This run uses the ASAP7 PDK with modified .lib files. The gates' delay, capacitance and power values were changed, so the results differ from those of the original ASAP7. The other PDK files (.lef, .gds, wire RC) are unchanged.

File: src/rtl/funct_generator_fifo_pkg.sv
// Shared defaults and the status bundle for consumers of the function-generator FIFO.
package funct_generator_fifo_pkg;

    localparam int FIFO_DATA_WIDTH = 32;
    localparam int FIFO_ADDR_WIDTH = 4;
    localparam int FIFO_AFULL_THR  = 12;
    localparam int FIFO_AEMPTY_THR = 2;

    typedef struct packed {
        logic full;
        logic empty;
        logic afull;
        logic aempty;
        logic ovf;
        logic unf;
    } fifo_status_t;

    function automatic fifo_status_t pack_status(
        input logic full,
        input logic empty,
        input logic afull,
        input logic aempty,
        input logic ovf,
        input logic unf
    );
        fifo_status_t s;
        s.full   = full;
        s.empty  = empty;
        s.afull  = afull;
        s.aempty = aempty;
        s.ovf    = ovf;
        s.unf    = unf;
        return s;
    endfunction

endpackage

File: src/rtl/funct_generator_fifo_ram.sv
// Simple dual-port RAM: one write port, one registered read port. Array is not reset;
// only the read-data register is, so a freshly reset FIFO presents zero.
module funct_generator_fifo_ram #(
    parameter int DATA_WIDTH = 32,
    parameter int ADDR_WIDTH = 4
) (
    input  logic                  clk,
    input  logic                  rst,
    input  logic                  i_we,
    input  logic [ADDR_WIDTH-1:0] i_waddr,
    input  logic [DATA_WIDTH-1:0] i_wdata,
    input  logic                  i_re,
    input  logic [ADDR_WIDTH-1:0] i_raddr,
    output logic [DATA_WIDTH-1:0] o_rdata
);

    localparam int DEPTH = 1 << ADDR_WIDTH;

    logic [DATA_WIDTH-1:0] r_mem [DEPTH];
    logic [DATA_WIDTH-1:0] r_rdata;

    always_ff @(posedge clk) begin
        if (i_we) begin
            r_mem[i_waddr] <= i_wdata;
        end
    end

    // Read-first: a push and pop to the same slot (full FIFO) returns the old word.
    always_ff @(posedge clk) begin
        if (rst) begin
            r_rdata <= '0;
        end else if (i_re) begin
            r_rdata <= r_mem[i_raddr];
        end
    end

    assign o_rdata = r_rdata;

endmodule

File: src/rtl/funct_generator_fifo.sv
// Synchronous FIFO buffering function-generator samples for a downstream consumer,
// with registered level flags and sticky overflow/underflow indicators.
module funct_generator_fifo
    import funct_generator_fifo_pkg::*;
#(
    parameter int DATA_WIDTH = FIFO_DATA_WIDTH,
    parameter int ADDR_WIDTH = FIFO_ADDR_WIDTH,
    parameter int AFULL_THR  = FIFO_AFULL_THR,
    parameter int AEMPTY_THR = FIFO_AEMPTY_THR
) (
    input  logic                  clk,
    input  logic                  rst,
    input  logic                  wr_en_i,
    input  logic [DATA_WIDTH-1:0] data_i,
    input  logic                  rd_en_i,
    output logic [DATA_WIDTH-1:0] data_o,
    output logic                  valid_o,
    output logic                  full_o,
    output logic                  empty_o,
    output logic                  almost_full_o,
    output logic                  almost_empty_o,
    output logic [ADDR_WIDTH:0]   count_o,
    input  logic                  clr_err_i,
    output logic                  overflow_o,
    output logic                  underflow_o
);

    localparam int                DEPTH    = 1 << ADDR_WIDTH;
    localparam logic [ADDR_WIDTH:0] DEPTH_C  = (ADDR_WIDTH+1)'(DEPTH);
    localparam logic [ADDR_WIDTH:0] AFULL_C  = (ADDR_WIDTH+1)'(AFULL_THR);
    localparam logic [ADDR_WIDTH:0] AEMPTY_C = (ADDR_WIDTH+1)'(AEMPTY_THR);
    localparam logic [ADDR_WIDTH:0] ONE_C    = (ADDR_WIDTH+1)'(1);

    logic [ADDR_WIDTH:0] r_wr_ptr;
    logic [ADDR_WIDTH:0] r_rd_ptr;
    logic [ADDR_WIDTH:0] r_count;
    logic                r_full;
    logic                r_empty;
    logic                r_afull;
    logic                r_aempty;
    logic                r_valid;
    logic                r_ovf;
    logic                r_unf;

    logic                w_push_ok;
    logic                w_pop_ok;
    logic                w_ovf_set;
    logic                w_unf_set;
    logic [ADDR_WIDTH:0] w_count_next;
    logic [DATA_WIDTH-1:0] w_rdata;

    // A pop frees a slot in the same cycle, so a push into a full FIFO is accepted then.
    assign w_pop_ok  = rd_en_i & ~r_empty;
    assign w_push_ok = wr_en_i & (~r_full | w_pop_ok);
    assign w_ovf_set = wr_en_i & ~w_push_ok;
    assign w_unf_set = rd_en_i & r_empty;

    always_comb begin
        w_count_next = r_count;
        case ({w_push_ok, w_pop_ok})
            2'b10:   w_count_next = r_count + ONE_C;
            2'b01:   w_count_next = r_count - ONE_C;
            default: w_count_next = r_count;
        endcase
    end

    always_ff @(posedge clk) begin
        if (rst) begin
            r_wr_ptr <= '0;
            r_rd_ptr <= '0;
            r_count  <= '0;
            r_full   <= 1'b0;
            r_empty  <= 1'b1;
            r_afull  <= 1'b0;
            r_aempty <= 1'b1;
            r_valid  <= 1'b0;
        end else begin
            if (w_push_ok) begin
                r_wr_ptr <= r_wr_ptr + ONE_C;
            end
            if (w_pop_ok) begin
                r_rd_ptr <= r_rd_ptr + ONE_C;
            end
            r_count  <= w_count_next;
            // Flags come from the next count so they line up with count_o.
            r_full   <= (w_count_next == DEPTH_C);
            r_empty  <= (w_count_next == '0);
            r_afull  <= (w_count_next >= AFULL_C);
            r_aempty <= (w_count_next <= AEMPTY_C);
            r_valid  <= w_pop_ok;
        end
    end

    // Sticky errors: a new event in the clear cycle keeps the flag set.
    always_ff @(posedge clk) begin
        if (rst) begin
            r_ovf <= 1'b0;
            r_unf <= 1'b0;
        end else begin
            r_ovf <= w_ovf_set | (r_ovf & ~clr_err_i);
            r_unf <= w_unf_set | (r_unf & ~clr_err_i);
        end
    end

    funct_generator_fifo_ram #(
        .DATA_WIDTH (DATA_WIDTH),
        .ADDR_WIDTH (ADDR_WIDTH)
    ) u_ram (
        .clk     (clk),
        .rst     (rst),
        .i_we    (w_push_ok & ~rst),
        .i_waddr (r_wr_ptr[ADDR_WIDTH-1:0]),
        .i_wdata (data_i),
        .i_re    (w_pop_ok & ~rst),
        .i_raddr (r_rd_ptr[ADDR_WIDTH-1:0]),
        .o_rdata (w_rdata)
    );

    assign data_o         = w_rdata;
    assign valid_o        = r_valid;
    assign full_o         = r_full;
    assign empty_o        = r_empty;
    assign almost_full_o  = r_afull;
    assign almost_empty_o = r_aempty;
    assign count_o        = r_count;
    assign overflow_o     = r_ovf;
    assign underflow_o    = r_unf;

endmodule

File: config.mk
export PLATFORM = asap7
export DESIGN_NAME = funct_generator_fifo
export DESIGN_NICKNAME = d
export VERILOG_FILES = /design/src/rtl/funct_generator_fifo_pkg.sv /design/src/rtl/funct_generator_fifo_ram.sv /design/src/rtl/funct_generator_fifo.sv
export SDC_FILE = /design/constraint.sdc
export NUM_CORES = 1
export LEC_CHECK = 0
export BC_NLDM_LIB_FILES = /design/modified/asap7sc7p5t_AO_RVT_FF_nldm_211120.lib /design/modified/asap7sc7p5t_INVBUF_RVT_FF_nldm_220122.lib /design/modified/asap7sc7p5t_OA_RVT_FF_nldm_211120.lib /design/modified/asap7sc7p5t_SIMPLE_RVT_FF_nldm_211120.lib /design/modified/asap7sc7p5t_SEQ_RVT_FF_nldm_220123.lib
export BUFFER_PORTS_ARGS = -buffer_cell BUFx2_ASAP7_75t_R
export CAP_MARGIN = 5
export CELL_PAD_IN_SITES_DETAIL_PLACEMENT = 1
export CELL_PAD_IN_SITES_GLOBAL_PLACEMENT = 2
export CORE_MARGIN = 2
export CORE_UTILIZATION = 45
export CORNER = BC
export CTS_BUF_LIST = BUFx16f_ASAP7_75t_R
export DETAILED_ROUTE_END_ITERATION = 10
export GPL_ROUTABILITY_DRIVEN = 0
export GPL_TIMING_DRIVEN = 0
export PLACE_DENSITY = 0.84
export SYNTH_ARGS = -nofsm -noshare
export SYNTH_HDL_FRONTEND = slang
export SYNTH_SLANG_ARGS = --single-unit
File: constraint.sdc
# times in ps, capacitances in fF
create_clock -name clk -period 605 [get_ports clk]
set_input_delay 30.25 -clock clk [delete_from_list [all_inputs] [get_ports clk]]
set_output_delay 30.25 -clock clk [all_outputs]
set_load 2 [all_outputs]
File: asap7_excerpts/config.mk
# Some lines of asap7/config.mk
# A value set with ?= is a default, which the design's own settings replace.
export DONT_USE_CELLS          = *x1p*_ASAP7* *xp*_ASAP7*
export DONT_USE_CELLS          += SDF* ICG*
export MIN_ROUTING_LAYER       ?= M2
export MIN_CLK_ROUTING_LAYER   ?= M4
export MAX_ROUTING_LAYER       ?= M7
File: asap7_excerpts/tech.lef
# Some lines of asap7/lef/asap7_tech_1x_201209.lef
LAYER M1
  TYPE ROUTING ;
  DIRECTION VERTICAL ;
  PITCH 0.036 ;
  WIDTH 0.018 ;
END M1
LAYER M2
  TYPE ROUTING ;
  DIRECTION HORIZONTAL ;
  WIDTH 0.018 ;
  PITCH 0.045 0.036 ;
END M2
LAYER M3
  TYPE ROUTING ;
  DIRECTION VERTICAL ;
  PITCH 0.036 ;
  WIDTH 0.018 ;
END M3
LAYER M4
  TYPE ROUTING ;
  DIRECTION HORIZONTAL ;
  PITCH 0.048 ;
  WIDTH 0.024 ;
END M4
LAYER M5
  TYPE ROUTING ;
  DIRECTION VERTICAL ;
  PITCH 0.048 ;
  WIDTH 0.024 ;
END M5
LAYER M6
  TYPE ROUTING ;
  DIRECTION HORIZONTAL ;
  PITCH 0.064 ;
  WIDTH 0.032 ;
END M6
LAYER M7
  TYPE ROUTING ;
  DIRECTION VERTICAL ;
  PITCH 0.064 ;
  WIDTH 0.032 ;
  TYPE ROUTING ;
  DIRECTION VERTICAL ;
END M7
# Some lines of asap7/lef/asap7sc7p5t_28_R_1x_220121a.lef
SITE asap7sc7p5t
  CLASS CORE ;
  SIZE 0.054 BY 0.270 ;
END asap7sc7p5t
File: asap7_excerpts/setRC.tcl
# Some lines of asap7/setRC.tcl
# Resistance in kohm and capacitance in fF, per um of wire. Final timing uses extracted values instead.
set_layer_rc -layer M2 -resistance 4.62311E-02 -capacitance 1.84542E-01
set_layer_rc -layer M3 -resistance 3.63251E-02 -capacitance 1.53955E-01
set_layer_rc -layer M4 -resistance 2.03083E-02 -capacitance 1.89434E-01
set_layer_rc -layer M5 -resistance 1.93005E-02 -capacitance 1.71593E-01
set_layer_rc -layer M6 -resistance 1.18619E-02 -capacitance 1.76146E-01
set_layer_rc -layer M7 -resistance 1.25311E-02 -capacitance 1.47030E-01
set_wire_rc -signal -resistance 3.23151E-02 -capacitance 1.73323E-01
set_wire_rc -clock -resistance 5.13971E-02 -capacitance 1.44549E-01
File: asap7_excerpts/modified/cells.lib
/* Modified .lib (not the original ASAP7 values) */
/* An excerpt, not the whole library; the values are the modified ones that the flow read. It holds,
   for a selection of cell families, the type with the most instances after synthesis (run 1). Some
   cells of the worst setup path after synthesis (run 1) are included. Delay tables are given for
   some arcs of that path, cut to the rows and columns near its slews and loads. Of an arc's
   conditions, only those that set its delay on the path are kept. The other tables are samples, cut
   to their first index points. All files have the units and conditions of the first. Everything
   else is left out. */
/* /design/modified/asap7sc7p5t_AO_RVT_FF_nldm_211120.lib (modified) */
library (asap7sc7p5t_AO_RVT_FF_nldm_211120) {
  delay_model : table_lookup;
  capacitive_load_unit (1,ff);
  leakage_power_unit : "1pW";
  time_unit : "1ps";
  voltage_unit : "1V";
  input_threshold_pct_fall : 50;
  input_threshold_pct_rise : 50;
  nom_voltage : 0.77;
  output_threshold_pct_fall : 50;
  output_threshold_pct_rise : 50;
  slew_lower_threshold_pct_fall : 10;
  slew_lower_threshold_pct_rise : 10;
  slew_upper_threshold_pct_fall : 90;
  slew_upper_threshold_pct_rise : 90;
  lu_table_template (delay_template_7x7_x1) {
    variable_1 : input_net_transition;
    variable_2 : total_output_net_capacitance;
  }
  power_lut_template (power_template_7x7_x1) {
    variable_1 : input_transition_time;
    variable_2 : total_output_net_capacitance;
  }
  cell (AO21x1_ASAP7_75t_R) {
    area : 0.08748;
    leakage_power () {
      value : 132.044;
    }
    pin (Y) {
      direction : output;
      function : "(A1 * A2) + (B)";
      max_capacitance : 46.08;
      internal_power () {
        related_pin : "B";
        when : "(!A1 * !A2)";
        rise_power (power_template_7x7_x1) {
          index_1 ("5, 10");
          index_2 ("0.72, 1.44");
          values ( \
            "0.120826, 0.12651", \
            "0.115025, 0.119702" \
          );
        }
      }
    }
    pin (A1) {
      direction : input;
      capacitance : 0.595208;
      rise_capacitance : 0.595208;
      fall_capacitance : 0.587133;
    }
    pin (A2) {
      direction : input;
      capacitance : 0.608806;
      rise_capacitance : 0.608806;
      fall_capacitance : 0.608641;
    }
    pin (B) {
      direction : input;
      capacitance : 0.609084;
      rise_capacitance : 0.601745;
      fall_capacitance : 0.609084;
    }
  }
  cell (AOI221x1_ASAP7_75t_R) {
    area : 0.20412;
    pin (Y) {
      direction : output;
      function : "(!A1 * !B1 * !C) + (!A1 * !B2 * !C) + (!A2 * !B1 * !C) + (!A2 * !B2 * !C)";
      max_capacitance : 46.08;
      timing () {
        related_pin : "B1";
        timing_sense : negative_unate;
        timing_type : combinational;
        when : "(A1 * !A2 * B2 * !C)";
        cell_rise (delay_template_7x7_x1) {
          index_1 ("5, 10, 20");
          index_2 ("1.44, 2.88");
          values ( \
            "14.1808, 20.4987", \
            "15.5491, 21.8932", \
            "18.0946, 24.5899" \
          );
        }
      }
    }
    pin (A1) {
      direction : input;
      capacitance : 0.936636;
      rise_capacitance : 0.920258;
      fall_capacitance : 0.936636;
    }
    pin (A2) {
      direction : input;
      capacitance : 0.892521;
      rise_capacitance : 0.88294;
      fall_capacitance : 0.892521;
    }
    pin (B1) {
      direction : input;
      capacitance : 0.938936;
      rise_capacitance : 0.92397;
      fall_capacitance : 0.938936;
    }
    pin (B2) {
      direction : input;
      capacitance : 0.89971;
      rise_capacitance : 0.89083;
      fall_capacitance : 0.89971;
    }
    pin (C) {
      direction : input;
      capacitance : 0.915207;
      rise_capacitance : 0.915207;
      fall_capacitance : 0.914079;
    }
  }
}
/* /design/modified/asap7sc7p5t_INVBUF_RVT_FF_nldm_220122.lib (modified) */
library (asap7sc7p5t_INVBUF_RVT_FF_nldm_211120) {
  lu_table_template (delay_template_7x7_x1) {
    variable_1 : input_net_transition;
    variable_2 : total_output_net_capacitance;
  }
  cell (BUFx2_ASAP7_75t_R) {
    area : 0.0729;
    leakage_power () {
      value : 98.2858;
    }
    pin (Y) {
      direction : output;
      function : "A";
      max_capacitance : 92.16;
    }
    pin (A) {
      direction : input;
      capacitance : 0.467404;
      rise_capacitance : 0.467404;
      fall_capacitance : 0.467132;
    }
  }
  cell (BUFx3_ASAP7_75t_R) {
    area : 0.08748;
    pin (Y) {
      direction : output;
      function : "A";
      max_capacitance : 92.16;
      timing () {
        related_pin : "A";
        timing_sense : positive_unate;
        timing_type : combinational;
        cell_fall (delay_template_7x7_x1) {
          index_1 ("5, 10");
          index_2 ("2.88, 5.76, 11.52");
          values ( \
            "15.1643, 18.1523, 23.4298", \
            "16.9409, 19.9214, 25.201" \
          );
        }
      }
    }
    pin (A) {
      direction : input;
      capacitance : 0.561746;
      rise_capacitance : 0.561626;
      fall_capacitance : 0.561746;
    }
  }
  cell (INVx1_ASAP7_75t_R) {
    area : 0.04374;
    leakage_power () {
      value : 35.5517;
    }
    pin (Y) {
      direction : output;
      function : "!A";
      max_capacitance : 46.08;
      timing () {
        related_pin : "A";
        timing_sense : negative_unate;
        timing_type : combinational;
        cell_fall (delay_template_7x7_x1) {
          index_1 ("20, 40, 80");
          index_2 ("0.72, 1.44");
          values ( \
            "5.28339, 7.21374", \
            "6.63922, 9.24186", \
            "8.24033, 11.7327" \
          );
        }
      }
    }
    pin (A) {
      direction : input;
      capacitance : 0.540136;
      rise_capacitance : 0.540106;
      fall_capacitance : 0.540136;
    }
  }
}
/* /design/modified/asap7sc7p5t_OA_RVT_FF_nldm_211120.lib (modified) */
library (asap7sc7p5t_OA_RVT_FF_nldm_211120) {
  lu_table_template (delay_template_7x7_x1) {
    variable_1 : input_net_transition;
    variable_2 : total_output_net_capacitance;
  }
  cell (OA211x2_ASAP7_75t_R) {
    area : 0.11664;
    leakage_power () {
      value : 123.054;
    }
    pin (Y) {
      direction : output;
      function : "(A1 * B * C) + (A2 * B * C)";
      max_capacitance : 92.16;
      timing () {
        related_pin : "C";
        timing_sense : positive_unate;
        timing_type : combinational;
        when : "(A1 * A2 * B)";
        cell_fall (delay_template_7x7_x1) {
          index_1 ("10, 20, 40");
          index_2 ("1.44, 2.88");
          values ( \
            "22.0764, 24.323", \
            "24.6025, 26.8529", \
            "30.0654, 32.3174" \
          );
        }
      }
    }
    pin (A1) {
      direction : input;
      capacitance : 0.551989;
      rise_capacitance : 0.547372;
      fall_capacitance : 0.551989;
    }
    pin (A2) {
      direction : input;
      capacitance : 0.581827;
      rise_capacitance : 0.581468;
      fall_capacitance : 0.581827;
    }
    pin (B) {
      direction : input;
      capacitance : 0.445757;
      rise_capacitance : 0.445757;
      fall_capacitance : 0.438897;
    }
    pin (C) {
      direction : input;
      capacitance : 0.456206;
      rise_capacitance : 0.456206;
      fall_capacitance : 0.447925;
    }
  }
}
/* /design/modified/asap7sc7p5t_SIMPLE_RVT_FF_nldm_211120.lib (modified) */
library (asap7sc7p5t_SIMPLE_RVT_FF_nldm_250407) {
  lu_table_template (delay_template_7x7) {
    variable_1 : input_net_transition;
    variable_2 : total_output_net_capacitance;
  }
  power_lut_template (power_template_7x7) {
    variable_1 : input_transition_time;
    variable_2 : total_output_net_capacitance;
  }
  cell (AND3x1_ASAP7_75t_R) {
    area : 0.08748;
    cell_leakage_power : 123.161;
    leakage_power () {
      value : 123.161;
    }
    pin (Y) {
      direction : output;
      function : "(A * B * C)";
      max_capacitance : 46.08;
      timing () {
        related_pin : "C";
        timing_sense : positive_unate;
        timing_type : combinational;
        cell_fall (delay_template_7x7) {
          index_1 ("10, 20, 40");
          index_2 ("0.72, 1.44");
          values ( \
            "12.1855, 13.9999", \
            "14.8564, 16.7008", \
            "18.6085, 20.5197" \
          );
        }
      }
    }
    pin (A) {
      direction : input;
      capacitance : 0.672922;
      rise_capacitance : 0.671995;
      fall_capacitance : 0.672922;
    }
    pin (B) {
      direction : input;
      capacitance : 0.63082;
      rise_capacitance : 0.63082;
      fall_capacitance : 0.619314;
    }
    pin (C) {
      direction : input;
      capacitance : 0.66478;
      rise_capacitance : 0.66478;
      fall_capacitance : 0.652482;
    }
  }
  cell (FAx1_ASAP7_75t_R) {
    area : 0.20412;
    cell_leakage_power : 183.242;
    leakage_power () {
      value : 183.242;
    }
    pin (CON) {
      direction : output;
      function : "(!A * !B) + (!A * !CI) + (!B * !CI)";
      max_capacitance : 46.08;
      timing () {
        related_pin : "CI";
        timing_sense : negative_unate;
        timing_type : combinational;
        when : "(!A * B)";
        cell_rise (delay_template_7x7) {
          index_1 ("5, 10, 20, 40");
          index_2 ("1.44, 2.88");
          values ( \
            "13.712, 19.6933", \
            "14.8579, 20.8821", \
            "17.2786, 23.3091", \
            "21.9364, 28.3255" \
          );
        }
      }
    }
    pin (SN) {
      direction : output;
      function : "(A * B * !CI) + (A * !B * CI) + (!A * B * CI) + (!A * !B * !CI)";
      max_capacitance : 46.08;
    }
    pin (A) {
      direction : input;
      capacitance : 2.10458;
      rise_capacitance : 2.10458;
      fall_capacitance : 2.10264;
    }
    pin (B) {
      direction : input;
      capacitance : 2.30924;
      rise_capacitance : 2.30587;
      fall_capacitance : 2.30924;
    }
    pin (CI) {
      direction : input;
      capacitance : 1.70083;
      rise_capacitance : 1.69851;
      fall_capacitance : 1.70083;
    }
  }
  cell (NAND2x1_ASAP7_75t_R) {
    area : 0.08748;
    cell_leakage_power : 77.4042;
    leakage_power () {
      value : 77.4042;
    }
    pin (Y) {
      direction : output;
      function : "(!A) + (!B)";
      max_capacitance : 46.08;
      timing () {
        related_pin : "A";
        timing_sense : negative_unate;
        timing_type : combinational;
        cell_rise (delay_template_7x7) {
          index_1 ("5, 10");
          index_2 ("0.72, 1.44, 2.88");
          values ( \
            "8.45288, 10.6353, 14.8777", \
            "10.2394, 12.4349, 16.7062" \
          );
        }
      }
    }
    pin (A) {
      direction : input;
      capacitance : 1.04661;
      rise_capacitance : 1.04661;
      fall_capacitance : 1.01395;
    }
    pin (B) {
      direction : input;
      capacitance : 1.04813;
      rise_capacitance : 1.04657;
      fall_capacitance : 1.04813;
    }
  }
  cell (NOR2x1_ASAP7_75t_R) {
    area : 0.08748;
    cell_leakage_power : 57.7999;
    leakage_power () {
      value : 57.7999;
    }
    pin (Y) {
      direction : output;
      function : "(!A * !B)";
      max_capacitance : 46.08;
      internal_power () {
        related_pin : "B";
        rise_power (power_template_7x7) {
          index_1 ("5, 10");
          index_2 ("0.72, 1.44, 2.88");
          values ( \
            "0.710988, 0.727419, 0.740634", \
            "0.69272, 0.706346, 0.724303" \
          );
        }
      }
    }
    pin (A) {
      direction : input;
      capacitance : 1.12212;
      rise_capacitance : 1.08433;
      fall_capacitance : 1.12212;
    }
    pin (B) {
      direction : input;
      capacitance : 1.13732;
      rise_capacitance : 1.13732;
      fall_capacitance : 1.1353;
    }
  }
  cell (NOR3x1_ASAP7_75t_R) {
    area : 0.16038;
    pin (Y) {
      direction : output;
      function : "(!A * !B * !C)";
      max_capacitance : 46.08;
      timing () {
        related_pin : "C";
        timing_sense : negative_unate;
        timing_type : combinational;
        cell_fall (delay_template_7x7) {
          index_1 ("10, 20, 40");
          index_2 ("0.72, 1.44");
          values ( \
            "10.0789, 11.8125", \
            "12.8012, 14.6621", \
            "16.7619, 19.1262" \
          );
        }
      }
    }
    pin (A) {
      direction : input;
      capacitance : 1.47829;
      rise_capacitance : 1.47829;
      fall_capacitance : 1.47344;
    }
    pin (B) {
      direction : input;
      capacitance : 1.43838;
      rise_capacitance : 1.38764;
      fall_capacitance : 1.43838;
    }
    pin (C) {
      direction : input;
      capacitance : 1.39792;
      rise_capacitance : 1.34165;
      fall_capacitance : 1.39792;
    }
  }
  cell (OR3x1_ASAP7_75t_R) {
    area : 0.08748;
    cell_leakage_power : 80.0874;
    leakage_power () {
      value : 80.0874;
    }
    pin (Y) {
      direction : output;
      function : "(A) + (B) + (C)";
      max_capacitance : 46.08;
    }
    pin (A) {
      direction : input;
      capacitance : 0.529493;
      rise_capacitance : 0.529493;
      fall_capacitance : 0.528498;
    }
    pin (B) {
      direction : input;
      capacitance : 0.496681;
      rise_capacitance : 0.487183;
      fall_capacitance : 0.496681;
    }
    pin (C) {
      direction : input;
      capacitance : 0.523477;
      rise_capacitance : 0.512862;
      fall_capacitance : 0.523477;
    }
  }
  cell (OR4x1_ASAP7_75t_R) {
    area : 0.10206;
    pin (Y) {
      direction : output;
      function : "(A) + (B) + (C) + (D)";
      max_capacitance : 46.08;
      timing () {
        related_pin : "A";
        timing_sense : positive_unate;
        timing_type : combinational;
        cell_fall (delay_template_7x7) {
          index_1 ("5, 10");
          index_2 ("2.88, 5.76, 11.52");
          values ( \
            "30.4554, 38.6918, 53.3734", \
            "31.5397, 39.7756, 54.4624" \
          );
        }
      }
    }
    pin (A) {
      direction : input;
      capacitance : 0.532113;
      rise_capacitance : 0.532113;
      fall_capacitance : 0.530858;
    }
    pin (B) {
      direction : input;
      capacitance : 0.497052;
      rise_capacitance : 0.487737;
      fall_capacitance : 0.497052;
    }
    pin (C) {
      direction : input;
      capacitance : 0.495991;
      rise_capacitance : 0.485729;
      fall_capacitance : 0.495991;
    }
    pin (D) {
      direction : input;
      capacitance : 0.510659;
      rise_capacitance : 0.499503;
      fall_capacitance : 0.510659;
    }
  }
  cell (XNOR2x2_ASAP7_75t_R) {
    area : 0.16038;
    cell_leakage_power : 165.171;
    leakage_power () {
      value : 165.171;
    }
    pin (Y) {
      direction : output;
      function : "(A * B) + (!A * !B)";
      max_capacitance : 92.16;
      timing () {
        related_pin : "A";
        timing_sense : non_unate;
        timing_type : combinational;
        cell_rise (delay_template_7x7) {
          index_1 ("5, 10, 20");
          index_2 ("1.44, 2.88, 5.76");
          values ( \
            "25.0897, 27.8333, 32.7589", \
            "26.4877, 29.2378, 34.1585", \
            "28.9346, 31.6812, 36.6146" \
          );
        }
      }
    }
    pin (A) {
      direction : input;
      capacitance : 0.887437;
      rise_capacitance : 0.882181;
      fall_capacitance : 0.887437;
    }
    pin (B) {
      direction : input;
      capacitance : 0.831759;
      rise_capacitance : 0.831759;
      fall_capacitance : 0.752938;
    }
  }
}
/* /design/modified/asap7sc7p5t_SEQ_RVT_FF_nldm_220123.lib (modified) */
library (asap7sc7p5t_SEQ_RVT_FF_nldm_220123) {
  lu_table_template (delay_template_7x7) {
    variable_1 : input_net_transition;
    variable_2 : total_output_net_capacitance;
  }
  power_lut_template (passive_power_template_7x1) {
    variable_1 : input_transition_time;
  }
  cell (DFFHQNx1_ASAP7_75t_R) {
    area : 0.2916;
    leakage_power () {
      value : 213.991;
    }
    pin (QN) {
      direction : output;
      function : "IQN";
      max_capacitance : 46.08;
      timing () {
        related_pin : "CLK";
        timing_sense : non_unate;
        timing_type : rising_edge;
        cell_fall (delay_template_7x7) {
          index_1 ("5, 10");
          index_2 ("1.44, 2.88, 5.76");
          values ( \
            "37.5785, 43.6438, 52.9468", \
            "39.183, 45.2497, 54.5517" \
          );
        }
      }
    }
    pin (CLK) {
      direction : input;
      capacitance : 0.52201;
      rise_capacitance : 0.517449;
      fall_capacitance : 0.52201;
      internal_power () {
        when : "(!D * !QN)";
        fall_power (passive_power_template_7x1) {
          index_1 ("5, 10, 20");
          values ( \
            "0.620447, 0.615439, 0.610982" \
          );
        }
      }
    }
    pin (D) {
      direction : input;
      capacitance : 0.62135;
      rise_capacitance : 0.62135;
      fall_capacitance : 0.619256;
    }
    ff (IQN,IQNN) {
      clocked_on : "CLK";
      next_state : "!D";
    }
  }
}
Results with the modified .lib:
## Use of the excerpt's cells after synthesis (run 1)

Instances and area:

| library cell | number | total area (um^2) |
|---|---|---|
| DFFHQNx1 | 564 | 164.462 |
| NOR2x1 | 518 | 45.315 |
| AO21x1 | 495 | 43.303 |
| INVx1 | 311 | 13.603 |
| NAND2x1 | 267 | 23.357 |
| OA211x2 | 261 | 30.443 |
| BUFx2 | 191 | 13.924 |
| OR3x1 | 135 | 11.810 |
| AND3x1 | 77 | 6.736 |
| BUFx3 | 45 | 3.937 |
| XNOR2x2 | 5 | 0.802 |
| OR4x1 | 2 | 0.204 |
| AOI221x1 | 1 | 0.204 |
| FAx1 | 1 | 0.204 |
| NOR3x1 | 1 | 0.160 |
| types not in the excerpt (18) | 188 | 22.891 |
| total | 3062 | 381.354 |

## Slew, load and delay along the worst setup path after synthesis (run 1)

No wires, ideal clock.

- Path kind: flip-flop to flip-flop
- Clock arrival at the launching flip-flop: 0.0 ps

Arc by arc:

| library cell | pins | edge in and out | input slew (ps) | load (fF) | arc delay (ps) | output arrival (ps) |
|---|---|---|---|---|---|---|
| DFFHQNx1 | CLK -> QN | rise -> fall | 0.0 | 3.93 | 45.4 | 45.4 |
| AND2x2 | A -> Y | fall -> fall | 31.2 | 1.22 | 20.8 | 66.3 |
| BUFx3 | A -> Y | fall -> fall | 6.9 | 6.68 | 19.7 | 86.0 |
| AND2x2 | B -> Y | fall -> fall | 15.6 | 3.09 | 18.5 | 104.5 |
| FAx1 | CI -> CON | fall -> rise | 10.5 | 2.03 | 17.4 | 121.9 |
| INVx1 | A -> Y | rise -> fall | 31.3 | 1.39 | 8.2 | 130.1 |
| OA211x2 | C -> Y | fall -> fall | 10.0 | 0.53 | 20.7 | 150.8 |
| OR4x1 | A -> Y | fall -> fall | 6.9 | 3.74 | 33.3 | 184.1 |
| AND3x1 | C -> Y | fall -> fall | 25.7 | 0.94 | 16.5 | 200.6 |
| AOI221x1 | B1 -> Y | fall -> rise | 7.1 | 2.39 | 18.9 | 219.5 |
| NOR3x1 | C -> Y | rise -> fall | 32.9 | 0.62 | 15.0 | 234.5 |

- Data arrival time: 234.5 ps
- Required time: 592.3 ps
- Setup slack: 357.7 ps

Results with the modified .lib:
==> run_results.csv, run 1 <==
group,metric,value,unit
outcome,run_status,"finished, final reports clean",
timing,setup-tns-final,0,ps
clocking,cts-root-buf,"BUFx16f",
timing,worst_slew_pin_slew,77.5,ps
floorplan,die_area,0.00110,sq mm
clocking,clock_latency,67,ps
timing,final-max-slew-violation-count,0,
clocking,cts_sinks,564,
synthesis,yosys_warnings,1,
clocking,numCtsBuffers,37,
cells_and_area,diodes,0,
place,hpwl,7680,um
worst_setup_path,r2r_start,"empty_o",
cells_and_area,postLayoutCoreUtil,49.2,%
timing,fmax,3770,MHz
power,ir_drop,3200,uV
flow_run,drv.max_cap_violation_count,0,
clocking,clk_path_buf_depth,3,
clocking,clk_pin_slew,14,ps
routing,via_per_inst,7.61,
routing,wl_m4,527,um
synthesis,ys_seq_area_share,43.1,%
cells_and_area,final_cell_mix,"564 x DFFHQNx1, 518 x NOR2x1, 495 x AO21x1",
worst_setup_path,rrSetupSlack,340,ps
routing,m2_length,3960,um
routing,vias,26800,
power,powerDensity,9630,mW/mm^2
synthesis,async_flop_share,0,%
timing,slew_headroom,75.8,%
timing,fin_crit_sh,43.9,%
hold_path,hp-class,"in2reg",
floorplan,die_y,33.1,um
cells_and_area,area_delta_synth_final,8.39,%
routing,drtPass1Iterations,4,
worst_setup_path,cp-start-kind,"register",
power,intPower,2860,uW
floorplan,coreArea,839,sq um
cells_and_area,drive_gt1_share,26.4,%
worst_setup_path,critPathLaunch,"empty_o",
synthesis,synthCells,3062,
routing,drc,0,
synthesis,synth_flop_cell,"DFFHQNx1",
power,p_sw_share,28.1,%
timing,hold_violations,0,
synthesis,synth.largest_area_cell,"DFFHQNx1",
worst_setup_path,crit_buf_inv,2,
place,port_buffers,47,
power,power.leakage,0.361,uW
place,place_inst,3377,
grt,grt_pass1_vias,25100,
cells_and_area,final_cell_count_no_fill,3522,
synthesis,synth_fp_nets,3100,
cells_and_area,nets,3266,
timing,final.setup_skew,8.33,ps
grt,grt_use_total,10.7,%
worst_setup_path,crit_family,"simple AND/OR/NAND/NOR gates",
worst_setup_path,crit_path_end_kind,"register",
cells_and_area,nFillCells,5634,
routing,route.final.wire_length,10200,um
worst_setup_path,r2r-end,"almost_empty_o",
timing,fin_crit,265,ps
routing,first_iter_violations,633,
synthesis,ys_types,33,
synthesis,synth_area_leaders,"DFFHQNx1 43%, NOR2x1 12%, AO21x1 11%",
floorplan,start_util,45.4,%
clocking,cts_tree,"done",
power,seqPwrFrac,40.0,%
grt,grt_max_degree,22,
worst_setup_path,endpoint,"almost_empty_o",
timing,rsz0062_at_grt,"false",
floorplan,io_pins,81,
clocking,htree_num_levels,2,
synthesis,avgSynthCellArea,0.125,sq um
routing,antenna_left,0,
power,p_switching,1120,uW
worst_setup_path,timing.critical_path.arrival,321,ps
worst_setup_path,max_stage_delay,52,ps
worst_setup_path,cp_num_cells,10,
power,power.total,3980,uW
worst_setup_path,cp_common_cell,"AND2x2",
power,p_comb_share,29.6,%
floorplan,die_w,33.1,um
synthesis,synth_top_area_share,43.1,%
worst_setup_path,path_max_fanout,10,
worst_setup_path,cp.required,661,ps
cells_and_area,final_common_cell,"DFFHQNx1",
worst_setup_path,worst-setup-path-type,"reg2reg",
hold_path,whs_path_depth,3,
worst_setup_path,crit_chain,"AND2x2, BUFx3, AND2x2, FAx1, INVx1, AND5x1, OR4x1, AND3x1, AOI221x1, AOI21x1",
routing,dr_wl_m3,5480,um
worst_setup_path,ff2ff_path_depth,10,
floorplan,row_count,107,
grt,grt_first_pass_wirelength,14800,um
worst_setup_path,slowest_stage,"DFFHQNx1",
synthesis,synth_seq_cells,564,
routing,wl_per_cell,2.88,um
timing,setup_viol,0,
synthesis,syn_area,381,sq um
grt,grt-ovfl-total,0,
power,pwr-share-clk,30.3,%
-- metal layers --
layer	part of all wire, %	global-route usage [%]	vias up
M4	5.2	1.43	141
M6	0	0	0
M1	-	-	10300
M3	54	24.9	1008
M2	39	23.4	15400
M5	1.9	1.56	0
M7	0	0	-
-- power by group through the flow --
| stage | registers, uW | clock network, uW | logic [uW] |
|---|---|---|---|
| 2_1_floorplan | 1620 | 0 | 1010 |
| 3_3_place_gp | 1630 | 0 | 1150 |
| 3_5_place_dp | 1630 | 0 | 1160 |
| 4_1_cts | 1590 | 1210 | 1180 |
| 5_1_grt | 1600 | 1250 | 1220 |
| 6_report | 1590 | 1210 | 1180 |
-- cell usage after synthesis (2+ instances only) --
cell,number
AND2x2,21
AND3x1,77
AND4x1,5
AND5x1,3
AO21x1,495
AO21x2,52
AOI21x1,3
BUFx12f,9
BUFx2,191
BUFx3,45
BUFx4f,3
BUFx6f,47
DFFHQNx1,564
INVx1,311
NAND2x1,267
NOR2x1,518
OA211x2,261
OA21x2,34
OR2x2,2
OR3x1,135
OR4x1,2
OR5x1,2
XNOR2x2,5
-- through the flow --
step / cell area [sq um] / setup slack (ps) / hold WS [ps]
floorplan: 381 / 358 / 42.8
global placement: 393 / 339 / 44.3
detailed placement: 393 / 337 / 44.6
CTS: 413 / 340 / 0.243
global route: 413 / 331 / 2.49
finish: 413 / 340 / 5.22
-- cells by family after synthesis --
family,share of synthesized area (%)
buffers and inverters,10.8
AND/OR/NAND/NOR,23.9
adder cells (fa/ha/maj),0.0535
XOR/XNOR,0.256
flip-flops,43.1
AO/OA/AOI/OAI,21.9
-- state kept, by name, summed over array words and instances, names as in the netlist --
| signal | cells |
|---|---|
| valid_o | 1 |
| u_ram.o_rdata | 32 |
| count_o | 5 |
| u_ram.r_mem | 512 |
| overflow_o | 1 |
| almost_empty_o | 1 |
| underflow_o | 1 |
| r_wr_ptr | 4 |
| r_rd_ptr | 4 |
| full_o | 1 |
| almost_full_o | 1 |
| empty_o | 1 |
-- timing repair --
item,4_1_cts,5_1_grt
hold endpoints to repair,200,0
gates resized for setup,0,0
setup buffers,0,0
hold buffers,80,0
-- worst min-delay path by stage --
stage	start	endpoint
3_5_place_dp	u_ram.o_rdata[20]	u_ram.o_rdata[20]
5_1_grt	data_i[0]	u_ram.r_mem[15][0]
6_report	data_i[0]	u_ram.r_mem[15][0]
4_1_cts	rst	count_o[2]
2_1_floorplan	rst	count_o[0]
3_3_place_gp	u_ram.o_rdata[2]	u_ram.o_rdata[2]
-- layout make-up --
| type | count | area (sq um) | area share, % |
|---|---|---|---|
| multi-input combinational | 1891 | 176 | 42.5 |
| sequential | 564 | 164 | 39.8 |
| buffer | 295 | 27.4 | 6.63 |
| inverter | 312 | 13.7 | 3.31 |
| clock buffer | 41 | 13.2 | 3.18 |
| timing repair buffer | 127 | 9.26 | 2.24 |
| tap | 268 | 7.81 | 1.89 |
| clock inverter | 24 | 1.78 | 0.430 |
-- worst register-to-register path, stage delays in order (launching register included) --
cell and delay (ps):
DFFHQNx1 52, AND2x2 18, BUFx3 23, AND2x2 23
FAx1 17, INVx1 10, AND5x1 28, OR4x1 23
AND3x1 20, AOI221x1 23, AOI21x1 16
No activity file was read; power rests on OpenSTA's default activity.
==> inputs of run 2 (changes only) <==
--- a/config.mk
+++ b/config.mk
@@ -11,13 +11,13 @@
 export CELL_PAD_IN_SITES_DETAIL_PLACEMENT = 1
 export CELL_PAD_IN_SITES_GLOBAL_PLACEMENT = 2
 export CORE_MARGIN = 2
-export CORE_UTILIZATION = 45
+export CORE_UTILIZATION = 38
 export CORNER = BC
 export CTS_BUF_LIST = BUFx16f_ASAP7_75t_R
 export DETAILED_ROUTE_END_ITERATION = 10
 export GPL_ROUTABILITY_DRIVEN = 0
 export GPL_TIMING_DRIVEN = 0
-export PLACE_DENSITY = 0.84
+export PLACE_DENSITY = 0.76
 export SYNTH_ARGS = -nofsm -noshare
 export SYNTH_HDL_FRONTEND = slang
 export SYNTH_SLANG_ARGS = --single-unit
==> constraint.sdc (replaced) <==
# times in ps, capacitances in fF
create_clock -name clk -period 240 [get_ports clk]
set_input_delay 12 -clock clk [delete_from_list [all_inputs] [get_ports clk]]
set_output_delay 12 -clock clk [all_outputs]
set_load 2 [all_outputs]
Results with the modified .lib:
==> run_results.csv, run 2 (synthesis gave the netlist of run 1 again) <==
group,metric,value,unit
timing,setup-tns-final,-0.311,ps
worst_setup_path,slowest_stage,"DFFHQNx1",
timing,fin_crit_sh,100,%
worst_setup_path,worst-setup-path-type,"reg2reg",
cells_and_area,area_delta_synth_final,10.2,%
place,hpwl,7940,um
timing,whs,5.51,ps
power,intPower,7340,uW
timing,setup_viol,1,
routing,first_iter_violations,432,
flow_run,drv.max_cap_violation_count,0,
clocking,clock_latency,69,ps
grt,grt_max_degree,21,
power,power.leakage,0.370,uW
hold_path,whs_path_depth,4,
floorplan,die_w,35.7,um
clocking,htree_num_levels,2,
timing,rsz0062_at_grt,"true",
cells_and_area,nFillCells,6196,
power,p_comb_share,29.9,%
power,pwr-share-clk,30.7,%
worst_setup_path,crit_chain,"BUFx4f, BUFx3, BUFx2, OA211x2, OR3x1, AND3x1, OA21x2, AO21x1",
cells_and_area,postLayoutCoreUtil,42.5,%
routing,drtPass1Iterations,4,
power,seqPwrFrac,39.4,%
routing,m2_length,4290,um
routing,wl_per_cell,2.95,um
grt,grt-ovfl-total,0,
hold_path,hp-class,"in2reg",
grt,grt_use_total,9.75,%
cells_and_area,largest_register_ff_count,512,
power,p_switching,2850,uW
outcome,failed_checks,"negative setup slack",
routing,drc,0,
clocking,clk_pin_slew,15,ps
routing,via_per_inst,7.50,
worst_setup_path,max_stage_delay,38,ps
timing,fmax,4160,MHz
floorplan,coreArea,989,sq um
cells_and_area,diodes,0,
timing,final.setup_skew,9.11,ps
clocking,clk_path_buf_depth,3,
routing,highest_layer,"M5",
routing,wl_m4,552,um
place,port_buffers,47,
place,dp_slack,-20.6,ps
timing,fin_ws,-0.311,ps
grt,grt_first_pass_wirelength,15400,um
timing,hold_violations,0,
clocking,cts-root-buf,"BUFx16f",
worst_setup_path,crit_path_end_kind,"register",
grt,grt_pass1_vias,25700,
floorplan,start_util,38.5,%
cells_and_area,nets,3329,
floorplan,row_count,116,
worst_setup_path,rrSetupSlack,-0.3,ps
cells_and_area,final_cell_mix,"563 x DFFHQNx1, 518 x NOR2x1, 494 x AO21x1",
cells_and_area,final_common_cell,"DFFHQNx1",
clocking,cts_sinks,564,
cells_and_area,drive_gt1_share,27.8,%
routing,antenna_left,0,
worst_setup_path,cp.required,304,ps
clocking,cts_tree,"done",
timing,fin_crit,240,ps
routing,vias,27100,
clocking,numCtsBuffers,38,
timing,slew_headroom,76.2,%
routing,route.final.wire_length,10600,um
routing,dr_wl_m3,5600,um
floorplan,die_y,35.7,um
cells_and_area,regMostFlops,"u_ram.r_mem",
power,powerDensity,24200,mW/mm^2
worst_setup_path,cp-start-kind,"register",
power,p_sw_share,28.0,%
worst_setup_path,timing.critical_path.arrival,304,ps
power,ir_drop,10900,uV
power,power.total,10200,uW
worst_setup_path,path_max_fanout,10,
timing,worst_slew_pin_slew,76.2,ps
worst_setup_path,ff2ff_path_depth,8,
floorplan,io_pins,81,
timing,final-max-slew-violation-count,0,
floorplan,die_area,0.00127,sq mm
outcome,run_status,"complete, but fails checks",
==> run 2: cell types whose count changed in the layout (fill, tap and decap cells not counted), sizes merged <==
cell | before | now
INV | 335 | 337
BUF | 463 | 527
==> run 2: power by group through the flow <==
| stage | combinational, uW | clock [uW] | sequential (uW) |
|---|---|---|---|
| final | 3050 | 3130 | 4010 |
| after global placement | 2920 | 0 | 4110 |
| after detailed placement | 2950 | 0 | 4110 |
| after global routing | 3170 | 3250 | 4030 |
| after CTS | 3040 | 3150 | 4020 |
| after floorplan | 2540 | 0 | 4080 |
==> run 2: worst paths after layout <==
kind | from | end
worst max-delay path | r_rd_ptr[1] | u_ram.o_rdata[21]
worst min-delay path | data_i[5] | u_ram.r_mem[14][5]
worst max register to register | r_rd_ptr[1] | u_ram.o_rdata[21]
worst min register to register | u_ram.o_rdata[8] | u_ram.o_rdata[8]
==> run 2: layout make-up <==
| type | instances | area (sq um) | share of cell area (%) |
|---|---|---|---|
| clock inverters | 26 | 1.78 | 0.423 |
| multi-input cells | 1891 | 176 | 41.8 |
| clock buffers | 43 | 13.8 | 3.28 |
| flip-flops and latches | 564 | 164 | 39.1 |
| inverters | 312 | 13.7 | 3.26 |
| repair buffers | 189 | 14.0 | 3.32 |
| well taps | 291 | 8.49 | 2.02 |
| plain buffers | 295 | 28.3 | 6.73 |
==> run 2: repair_timing <==
action | in CTS | in global routing
setup endpoints to repair | 115 | 59
gates resized for setup | 9 | 26
endpoints found under the hold margin | 447 | 0
pin swaps | 1 | 6
hold buffers | 133 | 0
setup buffers | 6 | 3
==> run 2: routing by layer <==
layer	vias up	global-route usage (%)
M4	132	1.35
M2	15600	21.8
M7	-	0
M6	0	0
M5	0	1.44
M3	976	22.1
M1	10400	-
==> run 2: critical path, delay by kind of cell (launching register included) <==
family | cells | cell delay, ps
buf+inv | 3 | 87
flops | 1 | 38
simple gates | 2 | 45
compound gates | 3 | 52
==> run 2: per-stage QoR <==
step,cells,area [sq um]
floorplan,3062,381
global placement,3400,393
detailed placement,3400,393
CTS,3608,419
global route,3611,420
finish,3611,420
==> inputs of run 3 (changes only) <==
--- a/config.mk
+++ b/config.mk
@@ -13,11 +13,12 @@
 export CORE_MARGIN = 2
 export CORE_UTILIZATION = 38
 export CORNER = BC
-export CTS_BUF_LIST = BUFx16f_ASAP7_75t_R
+export CTS_BUF_LIST = BUFx4_ASAP7_75t_R
 export DETAILED_ROUTE_END_ITERATION = 10
 export GPL_ROUTABILITY_DRIVEN = 0
 export GPL_TIMING_DRIVEN = 0
 export PLACE_DENSITY = 0.76
+export REMOVE_ABC_BUFFERS = 1
 export SYNTH_ARGS = -nofsm -noshare
 export SYNTH_HDL_FRONTEND = slang
 export SYNTH_SLANG_ARGS = --single-unit
Results with the modified .lib:
==> run_results.csv, run 3 (synthesis gave the netlist of run 1 again) <==
group,metric,value,unit
power,power.leakage,0.414,uW
worst_setup_path,crit_path_end_kind,"register",
routing,drc,0,
outcome,failed_checks,"negative setup slack",
grt,grt_max_degree,70,
worst_setup_path,timing.critical_path.arrival,353,ps
grt,grt_use_total,9.28,%
clocking,cts-root-buf,"BUFx4",
floorplan,io_pins,81,
floorplan,start_util,38.5,%
worst_setup_path,crit_family,"buffers and inverters",
cells_and_area,diodes,0,
timing,slew_headroom,48.6,%
cells_and_area,multi_input_area,184,sq um
clocking,htree_num_levels,3,
timing,fin_crit,275,ps
place,port_buffers,80,
timing,hold_violations,0,
worst_setup_path,max_stage_delay,55,ps
clocking,clk_path_buf_depth,3,
timing,fmax,3640,MHz
cells_and_area,final_cell_mix,"557 x DFFHQNx1, 506 x NOR2x1, 495 x AO21x1",
routing,first_iter_violations,618,
power,power.total,10100,uW
cells_and_area,nFillCells,6288,
floorplan,die_area,0.00127,sq mm
timing,worst_slew_pin_slew,164,ps
timing,final-max-slew-violation-count,0,
timing,rsz0062_at_grt,"true",
floorplan,die_w,35.7,um
floorplan,coreArea,989,sq um
routing,vias,28700,
timing,setup_viol,103,
routing,drtPass1Iterations,4,
clocking,clock_latency,91,ps
clocking,clk_pin_slew,14,ps
worst_setup_path,cp.required,318,ps
cells_and_area,ff_latch_area,165,sq um
worst_setup_path,cp-start-kind,"register",
grt,grt_first_pass_wirelength,14900,um
place,hpwl,4840,um
worst_setup_path,path_max_fanout,6,
clocking,numCtsBuffers,117,
timing,fin_crit_sh,115,%
power,ir_drop,5270,uV
timing,whs,8.57,ps
cells_and_area,nets,3407,
floorplan,row_count,116,
flow_run,drv.max_cap_violation_count,0,
worst_setup_path,worst-setup-path-type,"reg2reg",
cells_and_area,regMostFlops,"u_ram.r_mem",
routing,via_per_inst,7.67,
grt,grt-ovfl-total,0,
clocking,cts_tree,"done",
clocking,cts_sinks,564,
worst_setup_path,crit_buf_inv,6,
place,dp_slack,-184,ps
worst_setup_path,crit_chain,"BUFx16f, BUFx16f, BUFx16f, BUFx16f, BUFx16f, BUFx16f, NAND2x2, OA211x2, OR3x1, AND3x1, OA21x2, AO21x1",
routing,wl_per_cell,3.00,um
worst_setup_path,cp_common_cell,"BUFx16f",
timing,setup-tns-final,-1171,ps
routing,route.final.wire_length,11200,um
cells_and_area,largest_register_ff_count,512,
timing,fin_ws,-34.9,ps
cells_and_area,area_delta_synth_final,16.0,%
cells_and_area,drive_gt1_share,30.5,%
cells_and_area,postLayoutCoreUtil,44.7,%
cells_and_area,final_common_cell,"DFFHQNx1",
power,powerDensity,22900,mW/mm^2
outcome,run_status,"complete, but fails checks",
routing,antenna_left,0,
worst_setup_path,slowest_stage,"DFFHQNx3",
grt,grt_pass1_vias,26200,
timing,final.setup_skew,6.34,ps
floorplan,die_y,35.7,um
hold_path,hp-class,"in2reg",
run 3: cell count changes in the layout (fill, tap and decap cells not counted), moves of 30 or more:
cell,previous run,this run
NAND2x2,0,30
NAND2x1,267,237
BUFx2,359,243
BUFx4,0,123
BUFx12f,10,42
INVx1,322,379
run 3: area by class of cell:
type                            count  area share (%)
Clock inverter                     81           0.841
Inverter                          312            3.20
Clock buffer                      120            2.77
Sequential cell                   564            37.2
Timing Repair Buffer              458            12.4
Multi-Input combinational cell   1916            41.7
Tap cell                          291            1.92
run 3: report_power, final:
part / leakage (uW) / internal [uW] / switching (uW)
Combinational: 0.293 / 2180 / 1250
Clock: 0.0120 / 1360 / 1330
Sequential: 0.109 / 3680 / 349
Total: 0.414 / 7210 / 2930
run 3: metal layers:
layer / track usage, % / routed length, um
M2: 21.4 / 4400
M6: 0 / 1
M7: 0 / 0
M4: 1.73 / 974
M5: 1.71 / 253
M3: 19.9 / 5600
run 3: repair_timing:
action                                  in CTS  in global routing
pin swaps                                   51                 66
setup buffers                               55                 70
gates cloned                                55                 33
hold endpoints to repair                   533                  0
resized for setup                          165                100
hold buffers                               164                  0
endpoints found under the setup margin     474                251
run 3: path summary, 6_finish.rpt:
kind	from	endpoint	slack, ps	depth (start not counted)
max	r_rd_ptr[1]	u_ram.o_rdata[10]	-35	12
min	data_i[9]	u_ram.r_mem[11][9]	9	6
max reg2reg	r_rd_ptr[1]	u_ram.o_rdata[10]	-35	12
min reg2reg	u_ram.o_rdata[26]	u_ram.o_rdata[26]	45	2
run 3: worst register-to-register path: stages, from the launching register on:
cell,delay (ps)
DFFHQNx3,55
BUFx16f,22
BUFx16f,18
BUFx16f,16
BUFx16f,17
BUFx16f,23
BUFx16f,24
NAND2x2,14
OA211x2,16
OR3x1,13
AND3x1,19
OA21x2,14
AO21x1,13
run 3: per-stage QoR:
step           cells  area, sq um
2_1_floorplan   2767          354
3_3_place_gp    3138          368
3_5_place_dp    3166          378
4_1_cts         3641          427
5_1_grt         3742          442
6_report        3742          442
